`src/rtl/beep_scheduler.sv`:
```
// Purpose: arbitrates three buzzer requesters and plays the winner's note pattern as timed notes and gaps.
// Latency: ack, note, note_vld and busy change on the edge that samples req in IDLE; every output is registered.
// Backpressure: none; requesters hold req until ack, requests are sampled only in IDLE, and cancel aborts a pattern.
module beep_scheduler #(
  parameter logic [25:0] NOTE_CYC = 26'd12_500_000,
  parameter logic [25:0] GAP_CYC  = 26'd2_500_000
) (
  input  logic       sys_clk,
  input  logic       sys_rst_n,
  input  logic [2:0] req,
  input  logic       cancel,
  output logic [2:0] ack,
  output logic [2:0] note,
  output logic       note_vld,
  output logic       busy,
  output logic       done
);

  typedef enum logic [1:0] {
    S_IDLE = 2'd0,
    S_NOTE = 2'd1,
    S_GAP  = 2'd2
  } state_t;

  state_t      r_state;
  logic [25:0] r_cnt;
  logic [1:0]  r_idx;
  logic [1:0]  r_pat;
  logic [2:0]  r_ack;
  logic [2:0]  r_note;
  logic        r_note_vld;
  logic        r_busy;
  logic        r_done;

  logic [2:0]  w_win_oh;
  logic [1:0]  w_win_pat;
  logic [1:0]  w_next_idx;
  logic [2:0]  w_next_code;
  logic [2:0]  w_first_code;

  // Pattern ROM: code 0 in a slot ends the pattern early.
  function automatic logic [2:0] f_rom(input logic [1:0] pat, input logic [1:0] idx);
    logic [2:0] code;
    code = 3'd0;
    case (pat)
      2'd0: code = 3'd1;                       // DO DO DO DO
      2'd1: begin                              // DO MI SO, then stop
        case (idx)
          2'd0:    code = 3'd1;
          2'd1:    code = 3'd3;
          2'd2:    code = 3'd5;
          default: code = 3'd0;
        endcase
      end
      2'd2: code = {1'b0, idx} + 3'd1;         // DO RE MI FA
      default: code = 3'd0;
    endcase
    return code;
  endfunction

  // Fixed-priority winner among the pending requests: bit0 first.
  always_comb begin
    w_win_oh  = 3'b000;
    w_win_pat = 2'd0;
    if (req[0]) begin
      w_win_oh  = 3'b001;
      w_win_pat = 2'd0;
    end else if (req[1]) begin
      w_win_oh  = 3'b010;
      w_win_pat = 2'd1;
    end else if (req[2]) begin
      w_win_oh  = 3'b100;
      w_win_pat = 2'd2;
    end
  end

  // Look up the code for the grant slot and for the slot after the current one.
  always_comb begin
    w_next_idx   = r_idx + 2'd1;
    w_next_code  = f_rom(r_pat, w_next_idx);
    w_first_code = f_rom(w_win_pat, 2'd0);
  end

  // Sequencer: grant in IDLE, time each note and gap, cancel aborts without done.
  always_ff @(posedge sys_clk or negedge sys_rst_n) begin
    if (!sys_rst_n) begin
      r_state    <= S_IDLE;
      r_cnt      <= 26'd0;
      r_idx      <= 2'd0;
      r_pat      <= 2'd0;
      r_ack      <= 3'b000;
      r_note     <= 3'd0;
      r_note_vld <= 1'b0;
      r_busy     <= 1'b0;
      r_done     <= 1'b0;
    end else begin
      r_ack  <= 3'b000;
      r_done <= 1'b0;
      case (r_state)
        S_IDLE: begin
          // cancel has no meaning here; a simultaneous request is still granted
          if (req != 3'b000) begin
            r_ack      <= w_win_oh;
            r_pat      <= w_win_pat;
            r_state    <= S_NOTE;
            r_note     <= w_first_code;
            r_note_vld <= 1'b1;
            r_busy     <= 1'b1;
            r_cnt      <= 26'd0;
            r_idx      <= 2'd0;
          end
        end
        S_NOTE: begin
          if (cancel) begin
            r_state    <= S_IDLE;
            r_note     <= 3'd0;
            r_note_vld <= 1'b0;
            r_busy     <= 1'b0;
            r_cnt      <= 26'd0;
            r_idx      <= 2'd0;
          end else if (r_cnt == NOTE_CYC - 26'd1) begin
            r_state    <= S_GAP;
            r_note     <= 3'd0;
            r_note_vld <= 1'b0;
            r_cnt      <= 26'd0;
          end else begin
            r_cnt <= r_cnt + 26'd1;
          end
        end
        S_GAP: begin
          // cancel wins over a pattern end landing on the same cycle
          if (cancel) begin
            r_state    <= S_IDLE;
            r_note     <= 3'd0;
            r_note_vld <= 1'b0;
            r_busy     <= 1'b0;
            r_cnt      <= 26'd0;
            r_idx      <= 2'd0;
          end else if (r_cnt == GAP_CYC - 26'd1) begin
            r_cnt <= 26'd0;
            if ((r_idx == 2'd3) || (w_next_code == 3'd0)) begin
              r_state <= S_IDLE;
              r_busy  <= 1'b0;
              r_done  <= 1'b1;
              r_idx   <= 2'd0;
            end else begin
              r_state    <= S_NOTE;
              r_idx      <= w_next_idx;
              r_note     <= w_next_code;
              r_note_vld <= 1'b1;
            end
          end else begin
            r_cnt <= r_cnt + 26'd1;
          end
        end
        default: begin
          r_state    <= S_IDLE;
          r_note     <= 3'd0;
          r_note_vld <= 1'b0;
          r_busy     <= 1'b0;
          r_cnt      <= 26'd0;
          r_idx      <= 2'd0;
        end
      endcase
    end
  end

  assign ack      = r_ack;
  assign note     = r_note;
  assign note_vld = r_note_vld;
  assign busy     = r_busy;
  assign done     = r_done;

endmodule
```
`config.mk`:
```
export PLATFORM = asap7
export DESIGN_NAME = beep_scheduler
export DESIGN_NICKNAME = d
export VERILOG_FILES = /design/src/rtl/beep_scheduler.sv
export SDC_FILE = /design/constraint.sdc
export NUM_CORES = 1
export LEC_CHECK = 0
export BUFFER_PORTS_ARGS = -buffer_cell BUFx2_ASAP7_75t_R
export CAP_MARGIN = 0
export CORE_AREA = 1 1 8.9 9.1
export CORNER = BC
export CTS_CLUSTER_DIAMETER = 25
export CTS_CLUSTER_SIZE = 40
export DETAILED_ROUTE_END_ITERATION = 10
export DIE_AREA = 0 0 9.9 10.1
export PLACE_DENSITY_LB_ADDON = 0.3
export SLEW_MARGIN = 10
export SYNTH_ARGS = -nofsm -noshare
export SYNTH_HDL_FRONTEND = slang
export SYNTH_SLANG_ARGS = --single-unit
```
`constraint.sdc`:
```
# times in ps, capacitances in fF
create_clock -name sys_clk -period 220 [get_ports sys_clk]
set_clock_uncertainty 5 [all_clocks]
set_input_delay 22 -clock sys_clk [delete_from_list [all_inputs] [get_ports sys_clk]]
set_output_delay 22 -clock sys_clk [all_outputs]
set_load 10 [all_outputs]
```
==> metrics.yaml, run 1 <==
sta:
  relSlewSlack_pct: 58.1
  worst_pin_slew_ps: 134
  fin_ws_ps: -8.84
  fin_crit_sh_pct: 104
  whs_ps: -3.66
  rsz0062_at_grt: "yes"
  finalSetupViolations: 10
  finalHoldViolations: 11
  post-route-min-period_ps: 229
  slew_violations: 0
  clock.fmax_mhz: 4370
finish:
  drive_gt1_share_pct: 36.7
  num_antenna_cells: 0
  finalNetCount: 346
  layout_commonest_cell: "BUFx3"
  final_cell_mix: "BUFx3, DFFASRHQNx1, TIEHIx1, INVx1, BUFx2"
  final_core_util_pct: 70.5
  final_cells: 399
  synthToLayoutAreaGrowth_pct: 31.4
floorplanning:
  die_y_um: 10.1
  fp-row-count: 29
  fp.dieW_um: 9.90
  coreArea_um2: 61.3
  start_util_pct: 53.6
  dieArea_um2: 100
  io_pins: 15
critical_path:
  crit_arrival_ps: 251
  cp-start-kind: "flop"
  cp_data_required_time_ps: 242
  path_class: "flop to flop"
  end_kind: "flop"
  crit_fanout: 6
synthesis:
  synthDistinctLibCells: 34
  async_reset_ff_share_pct: 100
  synth_cells: 230
  ys_seq_area_share_pct: 47.3
  avgSynthCellArea_um2: 0.143
  ys_warn_count: 1
  synth-seq-cells: 41
  ys.flop_type: "DFFASRHQNx1"
  netlist_area_um2: 32.9
status:
  outcome: "complete, but fails checks"
  failed_checks: "negative hold slack, negative setup slack"
drt:
  routedWlPerCell_um: 1.55
  post_drt_via_cell_ratio: 6.25
  wl_m2_um: 213
  drtPass1Iterations: 4
  routed_wl_um: 617
  drc_errors: 0
  via_count: 2492
  dr.first_iter.drc_count: 33
  dr_wl_m4_um: 48
  final_antenna_net_count: 0
  m3_length_um: 345
flow_run:
  cap_violations: 0
placed_design:
  hpwl_um: 455
  port_buffers: 14
  numPlacedInstances: 375
  gpl.final_weighted_congestion: 0.543
  dp_slack_ps: -21.6
global_route:
  grt_pass1_vias: 2414
  overflow: 0
  grt_use_total_pct: 7.75
  grt_max_degree: 42
  grt_pass1_wl_um: 1010
pwr:
  peakVddDrop_mv: 4.95
  pwr-share-seq_pct: 29.9
  internal_power_w: 0.000511
  p_comb_share_pct: 47.5
  total_power_w: 0.000866
  power.density_nw_per_um2: 20000
  p_switching_w: 0.000355
  clkPwrFrac_pct: 22.6
  power.share.switching_pct: 41.0
  p_leak_nw: 24.8
clock_network:
  cts_buffers: 5
  cts.sinks: 41
  cts_tree: "done"
  clock_latency_ps: 40
  clk_path_buf_depth: 2
  clockRootBuffer: "BUFx2"
  path_clk_slew_ps: 28
  h-tree-depth: 2
worst_hold_path:
  hold_class: "input pin to asynchronous set/reset pin"
==> worst max-delay path: stages, from the launching register on <==
cell,delay [ps]
DFFASRHQNx1,47
OR5x1,36
OR4x2,32
OR3x2,31
OR3x4,35
NAND2x1,10
OA211x2,20
==> cell usage after synthesis, types with 2 or more instances <==
cell         instances  share of area [%]
DFFASRHQNx1         41                 47
INVx1               32                4.3
AND3x1              22                5.9
AO21x1              15                4.0
NAND2x1             15                4.0
OR3x1               13                3.5
AND4x1              12                3.7
OA21x2              10                3.1
OAI21x1              9                3.2
AND2x2               7                1.9
BUFx2                5                1.1
OR2x2                5                1.3
OR4x1                5                1.6
AOI21x1              4                1.4
NOR2x1               4                1.1
OR5x1                4                1.4
XOR2x2               4                2.0
NAND3x1              3                1.5
AND5x1               2               0.71
BUFx3                2               0.53
OA211x2              2               0.71
OR3x4                2               0.80
==> logic make-up after synthesis <==
kind of cell / Yosys count / synth area share, %
flip-flops: 41 / 47.3
AO/OA/AOI/OAI: 44 / 14.6
buffers and inverters: 40 / 6.34
AND/OR/NAND/NOR: 98 / 28.7
other: 1 / 0.133
XOR/XNOR: 6 / 2.97
==> repair_timing <==
| action | CTS | global route |
|---|---|---|
| setup buffers | 5 | 3 |
| resized for setup | 4 | 8 |
| cloned | 0 | 1 |
| hold buffers | 8 | 0 |
| pin swaps | 12 | 8 |
| endpoints found under the hold margin | 4 | 0 |
| setup endpoints to repair | 32 | 30 |
==> registers in the layout (all words and copies together) (netlist names) <==
signal / cells
busy: 1
note: 3
done: 1
ack: 3
r_state: 2
r_cnt: 26
r_idx: 2
note_vld: 1
r_pat: 2
==> stage by stage <==
step	setup TNS, ps	instance area [µm²]
after floorplan	-278	34.9
after global placement	-352	40.5
after detailed placement	-425	40.5
after CTS	-44.7	42.6
after global routing	-141	43.2
final	-42.7	43.2
==> layout make-up <==
type                    instances  area, µm²
flip-flops and latches         41       15.5
fillers                       324       18.1
inverters                      32       1.40
multi-input cells             148       15.7
repair buffers                 71       6.17
clock buffers                   8      0.948
well taps                      58       1.69
tie cells                      41       1.79
==> routing by layer <==
layer,share of wire (%),vias up,GRT usage (%)
M1,-,969,-
M2,35,1385,15.5
M3,56,124,17.9
M4,7.8,14,1.91
M5,1.6,0,2.16
M6,0,0,0
M7,0,-,0
==> power by group through the flow <==
stage               clock network, W  logic (W)  registers, W
floorplan                          0   0.000292      0.000259
global placement                   0   0.000360      0.000270
detailed placement                 0   0.000362      0.000271
CTS                         0.000195   0.000384      0.000260
global route                0.000201   0.000426      0.000261
finish                      0.000195   0.000412      0.000259
==> final timing paths <==
| check | startpoint | end | slack (ps) | depth (start not counted) |
|---|---|---|---|---|
| min in group sys_clk | req[0] | ack[1]$_DFF_PN0_ | 6 | 4 |
| worst min-delay path | sys_rst_n | r_cnt[16]$_DFFE_PN0P_ | -4 | 1 |
| worst max register to register | r_cnt[2]$_DFFE_PN0P_ | r_cnt[20]$_DFFE_PN0P_ | -9 | 6 |
| max in group asynchronous | sys_rst_n | r_idx[1]$_DFFE_PN0P_ | 183 | 1 |
| worst max-delay path | r_cnt[2]$_DFFE_PN0P_ | r_cnt[20]$_DFFE_PN0P_ | -9 | 6 |
| worst min register to register | busy$_DFFE_PN0P_ | busy$_DFFE_PN0P_ | 37 | 1 |
Power figures use the tool's default switching activity.
==> run 2: changes to the inputs <==
--- a/config.mk
+++ b/config.mk
@@ -5,14 +5,14 @@
 export SDC_FILE = /design/constraint.sdc
 export NUM_CORES = 1
 export LEC_CHECK = 0
-export BUFFER_PORTS_ARGS = -buffer_cell BUFx2_ASAP7_75t_R
 export CAP_MARGIN = 0
-export CORE_AREA = 1 1 8.9 9.1
+export CORE_AREA = 1 1 8.7 8.9
 export CORNER = BC
 export CTS_CLUSTER_DIAMETER = 25
 export CTS_CLUSTER_SIZE = 40
 export DETAILED_ROUTE_END_ITERATION = 10
-export DIE_AREA = 0 0 9.9 10.1
+export DIE_AREA = 0 0 9.7 9.9
+export DONT_BUFFER_PORTS = 1
 export PLACE_DENSITY_LB_ADDON = 0.3
 export SLEW_MARGIN = 10
 export SYNTH_ARGS = -nofsm -noshare
==> constraint.sdc (replaced) <==
# times in ps, capacitances in fF
create_clock -name sys_clk -period 280 [get_ports sys_clk]
set_clock_uncertainty 5 [all_clocks]
set_input_delay 28 -clock sys_clk [delete_from_list [all_inputs] [get_ports sys_clk]]
set_output_delay 28 -clock sys_clk [all_outputs]
set_load 10 [all_outputs]
==> run 2 against run 1 <==
Effect of this change: the flow now finishes without violations; critical path depth unchanged; cell count down 14%; sequential share of layout area up 5.3 points; clock power down 35%; fmax down 13%; first-iteration DRC count down 3.0%; register-to-register slack better by 26 ps; via count down 9.9%; die area down 4.0%; largest cell class is now flip-flops and latches; largest power group unchanged; highest routed layer unchanged.
==> metrics.yaml, run 2 (synthesized netlist as in run 1, its figures left out) <==
status:
  outcome: "finished clean"
critical_path:
  cp_top_family: "simple AND/OR/NAND/NOR gates"
  r2r-start: "r_cnt[2]$_DFFE_PN0P_"
  path_buf_inv: 0  # unchanged
  slowest_stage: "DFFASRHQNx1"
  crit_chain: "OR5x1, OR4x2, OR3x1, OR5x1, XNOR2x1, AND2x4"
  max_stage_delay_ps: 54  # +7 ps
  cp-start-kind: "flop"
  cpMostUsedCell: "OR5x1"
  crit_fanout: 9  # +3
  path_class: "flop to flop"
  crit_start: "r_cnt[2]$_DFFE_PN0P_"
  end_kind: "flop"
  crit_arrival_ps: 286  # +35 ps
  cp_data_required_time_ps: 303  # +61 ps
global_route:
  overflow: 0  # unchanged
  grt_max_degree: 42  # unchanged
  grt_pass1_vias: 2076  # -14%
  grt_use_total_pct: 7.19  # -0.56 points
  grt_pass1_wl_um: 905  # -10%
drt:
  via_count: 2246  # -9.9%
  dr.first_iter.drc_count: 32  # -3.0%
  routedWlPerCell_um: 1.58  # +2.0%
  drc_errors: 0  # unchanged
  post_drt_via_cell_ratio: 6.55  # +4.8%
  routed_wl_um: 541  # -12%
  drtPass1Iterations: 3  # -1
  final_antenna_net_count: 0  # unchanged
placed_design:
  hpwl_um: 410  # -9.9%
  numPlacedInstances: 326  # -13%
  gpl.final_weighted_congestion: 0.539  # -0.74%
  port_buffers: 0  # -14
floorplanning:
  fp-row-count: 28  # -3.4%
  dieArea_um2: 96.0  # -4.0%
  io_pins: 15  # unchanged
  start_util_pct: 56.7  # +3.1 points
  die_y_um: 9.90  # -2.0%
  coreArea_um2: 58.0  # -5.4%
  fp.dieW_um: 9.70  # -2.0%
sta:
  slew_violations: 0  # unchanged
  post-route-min-period_ps: 262  # +33.5 ps
  finalSetupViolations: 0  # -10
  rsz0062_at_grt: "no"
  finalHoldViolations: 0  # -11
  whs_ps: 1.80  # +5.46 ps
  fin_crit_sh_pct: 93.7  # -10 points
  worst_pin_slew_ps: 139  # +4.72 ps
  clock.fmax_mhz: 3810  # -13%
  setup_tns_ps: 0  # +42.7 ps
  relSlewSlack_pct: 56.7  # -1.5 points
pwr:
  peakVddDrop_mv: 3.34  # -32%
  power.density_nw_per_um2: 15600  # -22%
  clkPwrFrac_pct: 21.6  # -1.0 points
  pwr-share-seq_pct: 34.4  # +4.5 points
  p_switching_w: 0.000262  # -26%
  internal_power_w: 0.000326  # -36%
  p_comb_share_pct: 43.9  # -3.6 points
  p_leak_nw: 17.3  # -30%
  power.share.switching_pct: 44.5  # +3.6 points
flow_run:
  cap_violations: 0  # unchanged
finish:
  final_core_util_pct: 65.0  # -5.5 points
  n_fill_cell: 311  # -4.0%
  largest_reg_flops: 26  # unchanged
  drive_gt1_share_pct: 21.6  # -15 points
  multi_input_area_um2: 15.2  # -3.0%
  synthToLayoutAreaGrowth_pct: 14.6
  top_register: "r_cnt"
  final_cells: 343  # -14%
  seq_area_um2: 15.5  # unchanged
  num_antenna_cells: 0  # unchanged
  finalNetCount: 292  # -16%
  final_cell_mix: "DFFASRHQNx1, TIEHIx1, INVx1, AND3x1"
clock_network:
  post_cts_resized: 0  # -4
  cts_buffers: 5  # unchanged
  path_clk_slew_ps: 28  # about the same
  cts.sinks: 41  # unchanged
  h-tree-depth: 2  # unchanged
  clk_path_buf_depth: 2  # unchanged
  clock_latency_ps: 40  # about the same
  clockRootBuffer: "BUFx2"
  cts_tree: "done"
worst_hold_path:
  hold_class: "input pin to asynchronous set/reset pin"
==> run 2: changes by cell type in the layout (fill, tap and decap cells not counted), sizes merged <==
cell | previous run | this run
BUF | 79 | 23
INV | 32 | 34
==> run 2: repair_timing <==
item / CTS / global route
endpoints found under the hold margin: 48 / 0
endpoints found under the setup margin: 0 / 0
hold buffers: 9 / 0
setup buffers: 0 / 0
==> run 2: metal layers <==
metal	up-vias	GRT usage, %	routed length [µm]
M1	863	-	-
M3	105	15.3	283
M6	0	0	0
M7	-	0	0
M2	1260	15.6	207
M5	0	2.33	13
M4	18	1.69	37
==> run 2: metrics by stage <==
stage          total power [W]  setup WS (ps)  area [µm²]
6_report              0.000588           17.6        37.7
5_1_grt               0.000607           12.7        37.7
4_1_cts               0.000589           19.2        37.7
3_5_place_dp          0.000454           22.8        36.3
3_3_place_gp          0.000453           27.1        36.3
2_1_floorplan         0.000425           31.8        34.6
==> run 2: cell type report <==
class | count | area share, %
flip-flops and latches | 41 | 41.3
multi-input cells | 148 | 40.4
tie cells | 41 | 4.76
well taps | 56 | 4.33
inverters | 32 | 3.72
repair buffers | 17 | 3.60
clock buffers | 6 | 1.59
clock inverters | 2 | 0.387
==> run 2: final timing paths <==
check	endpoint	slack [ps]	cells after the start
setup / recovery	r_cnt[25]$_DFFE_PN0P_	18	6
hold reg to reg	busy$_DFFE_PN0P_	36	1
min in group sys_clk	ack[2]$_DFF_PN0_	3	3
setup reg to reg	r_cnt[25]$_DFFE_PN0P_	18	6
max in group asynchronous	r_cnt[7]$_DFFE_PN0P_	235	1
hold / removal	r_cnt[5]$_DFFE_PN0P_	2	1
==> run 2: power by group through the flow <==
| stage | Sequential [W] | Combinational, W | Clock, W |
|---|---|---|---|
| 6_report | 0.000202 | 0.000259 | 0.000127 |
| 5_1_grt | 0.000204 | 0.000269 | 0.000133 |
| 4_1_cts | 0.000203 | 0.000258 | 0.000128 |
| 3_5_place_dp | 0.000207 | 0.000247 | 0 |
| 3_3_place_gp | 0.000207 | 0.000246 | 0 |
| 2_1_floorplan | 0.000204 | 0.000222 | 0 |
==> run 3: changes to the inputs <==
--- a/config.mk
+++ b/config.mk
@@ -6,15 +6,15 @@
 export NUM_CORES = 1
 export LEC_CHECK = 0
 export CAP_MARGIN = 0
-export CORE_AREA = 1 1 8.7 8.9
+export CORE_AREA = 1 1 9.7 9.9
 export CORNER = BC
 export CTS_CLUSTER_DIAMETER = 25
 export CTS_CLUSTER_SIZE = 40
 export DETAILED_ROUTE_END_ITERATION = 10
-export DIE_AREA = 0 0 9.7 9.9
+export DIE_AREA = 0 0 10.7 10.9
 export DONT_BUFFER_PORTS = 1
 export PLACE_DENSITY_LB_ADDON = 0.3
-export SLEW_MARGIN = 10
+export SLEW_MARGIN = 20
 export SYNTH_ARGS = -nofsm -noshare
 export SYNTH_HDL_FRONTEND = slang
 export SYNTH_SLANG_ARGS = --single-unit
==> run 3 against run 2 <==
Effect of this change: worst hold slack improved by 0.15 ps; worst setup slack got worse by 1.5 ps; utilization decreased by 15 points; die area increased by 21%; wire length increased by 3.1%; fmax decreased by 0.58%; clock power about the same; critical path type unchanged; critical endpoint unchanged; highest routed layer unchanged.
==> metrics.yaml, run 3 (synthesized netlist as in run 1, its figures left out) <==
status:
  outcome: "finished clean"
pwr:
  p_switching_w: 0.000262  # about the same
  p_comb_share_pct: 40.6  # -3.3 points
  clkPwrFrac_pct: 22.4  # +0.8 points
  peakVddDrop_mv: 3.41  # +1.9%
  pwr-share-seq_pct: 37.0  # +2.6 points
  p_leak_nw: 17.0  # -1.5%
  total_power_w: 0.000580  # -1.4%
  power.share.switching_pct: 45.2  # +0.61 points
  power.density_nw_per_um2: 15400  # -1.3%
  internal_power_w: 0.000318  # -2.5%
placed_design:
  port_buffers: 0  # unchanged
  gpl.final_weighted_congestion: 0.516  # -4.3%
  dp_slack_ps: 21.3  # -1.48 ps
  place_area_um2: 36.2  # about the same
  hpwl_um: 410  # about the same
finish:
  synthToLayoutAreaGrowth_pct: 14.5  # about the same
  design_area_um2: 37.6  # about the same
  final_cell_mix: "DFFASRHQNx1, TIEHIx1, INVx1, AND3x1"
  largest_reg_flops: 26  # unchanged
  finalNetCount: 289  # -1.0%
  n_fill_cell: 386  # +24%
  num_antenna_cells: 0  # unchanged
  drive_gt1_share_pct: 20.8  # -0.83 points
  top_register: "r_cnt"
  final_core_util_pct: 50.4  # -15 points
sta:
  setup_tns_ps: 0  # unchanged
  fin_ws_ps: 16.1  # -1.54 ps
  relSlewSlack_pct: 58.4  # +1.7 points
  fin_crit_sh_pct: 94.3  # +0.55 points
  finalHoldViolations: 0  # unchanged
  worst_pin_slew_ps: 133  # -5.58 ps
  rsz0062_at_grt: "no"
  post-route-min-period_ps: 264  # +1.54 ps
  slew_violations: 0  # unchanged
  finalSetupViolations: 0  # unchanged
  clock.fmax_mhz: 3790  # -0.58%
drt:
  via_count: 2190  # -2.5%
  wl_m2_um: 223  # +7.7%
  post_drt_via_cell_ratio: 6.29  # -3.9%
  routedWlPerCell_um: 1.60  # +1.7%
  drc_errors: 0  # unchanged
  m3_length_um: 289  # +2.1%
  dr_wl_m4_um: 36  # -2.7%
  final_antenna_net_count: 0  # unchanged
  drtPass1Iterations: 4  # +1
  routed_wl_um: 558  # +3.1%
  dr.first_iter.drc_count: 42  # +31%
clock_network:
  h-tree-depth: 2  # unchanged
  cts_buffers: 5  # unchanged
  path_clk_slew_ps: 30  # +2 ps
  clk_path_buf_depth: 2  # unchanged
  hold_buffers: 9  # unchanged
  post_cts_resized: 0  # unchanged
  postCtsSetupBuffers: 0  # unchanged
  cts.sinks: 41  # unchanged
  cts_tree: "done"
  clockRootBuffer: "BUFx2"
  clock_latency_ps: 41  # about the same
critical_path:
  path_class: "flop to flop"
  end_kind: "flop"
  cp-start-kind: "flop"
  cp_data_required_time_ps: 303  # about the same
  crit_fanout: 9  # unchanged
  crit_arrival_ps: 287  # about the same
floorplanning:
  fp-row-count: 32  # +14%
  dieArea_um2: 117  # +21%
  io_pins: 15  # unchanged
  fp.dieW_um: 10.7  # +10%
  die_y_um: 10.9  # +10%
  coreArea_um2: 74.6  # +29%
  start_util_pct: 44.0  # -13 points
global_route:
  grt_use_total_pct: 6.07  # -1.1 points
  use_m2_pct: 13.4  # -2.3 points
  m4_usage_pct: 1.95  # +0.25 points
  overflow: 0  # unchanged
  grt.busiest_layer: "M2"
  grt_pass1_vias: 2019  # -2.7%
  grt_max_degree: 42  # unchanged
  grt_pass1_wl_um: 914  # +0.99%
  gr-usage-m3_pct: 12.5  # -2.8 points
flow_run:
  cap_violations: 0  # unchanged
worst_hold_path:
  hold_class: "input pin to asynchronous set/reset pin"
==> run 3: changes by cell type in the layout (fill, tap and decap cells not counted) <==
cell	before	now
BUFx3	8	5
==> run 3: layer usage <==
metal / up-vias / share of wire [%]
M2: 1245 / 40
M5: 0 / 1.6
M7: - / 0
M4: 13 / 6.5
M3: 74 / 52
M1: 858 / -
M6: 0 / 0
==> run 3: worst max-delay path, stage by stage (launching register included) <==
cell and delay (ps):
DFFASRHQNx1 57, OR5x1 38, OR4x2 40, OR3x1 40, OR5x1 43, XNOR2x1 12
AND2x4 15
==> run 3: final timing paths <==
| path | to | slack (ps) | from | cells past startpoint |
|---|---|---|---|---|
| setup / recovery | r_cnt[25]$_DFFE_PN0P_ | 16 | r_cnt[1]$_DFFE_PN0P_ | 6 |
| hold / removal | ack[2]$_DFF_PN0_ | 2 | sys_rst_n | 1 |
| setup reg to reg | r_cnt[25]$_DFFE_PN0P_ | 16 | r_cnt[1]$_DFFE_PN0P_ | 6 |
| hold reg to reg | busy$_DFFE_PN0P_ | 37 | busy$_DFFE_PN0P_ | 1 |
| max in group asynchronous | r_cnt[14]$_DFFE_PN0P_ | 239 | sys_rst_n | 1 |
| min in group sys_clk | r_pat[1]$_DFFE_PN0P_ | 2 | req[1] | 3 |
==> run 3: final cells by class <==
type | count | area [µm²] | share of cell area (%)
sequential | 41 | 15.5 | 41.3
clock inverter | 2 | 0.146 | 0.387
tap | 64 | 1.87 | 4.96
tie | 41 | 1.79 | 4.76
timing repair buffer | 14 | 1.09 | 2.90
clock buffer | 6 | 0.598 | 1.59
inverter | 32 | 1.40 | 3.72
multi-input combinational | 148 | 15.2 | 40.4
==> run 3: power groups by stage <==
stage          clock network (W)  logic [W]  registers, W
6_report                0.000130   0.000236      0.000214
2_1_floorplan                  0   0.000222      0.000204
3_3_place_gp                   0   0.000225      0.000219
4_1_cts                 0.000131   0.000238      0.000214
5_1_grt                 0.000136   0.000247      0.000217
3_5_place_dp                   0   0.000226      0.000219
==> run 3: metrics by stage <==
step	cells	hold WS (ps)
6_report	348	1.95
5_1_grt	348	0.663
4_1_cts	348	0.858
3_5_place_dp	331	6.94
3_3_place_gp	331	7.01
2_1_floorplan	270	6.10
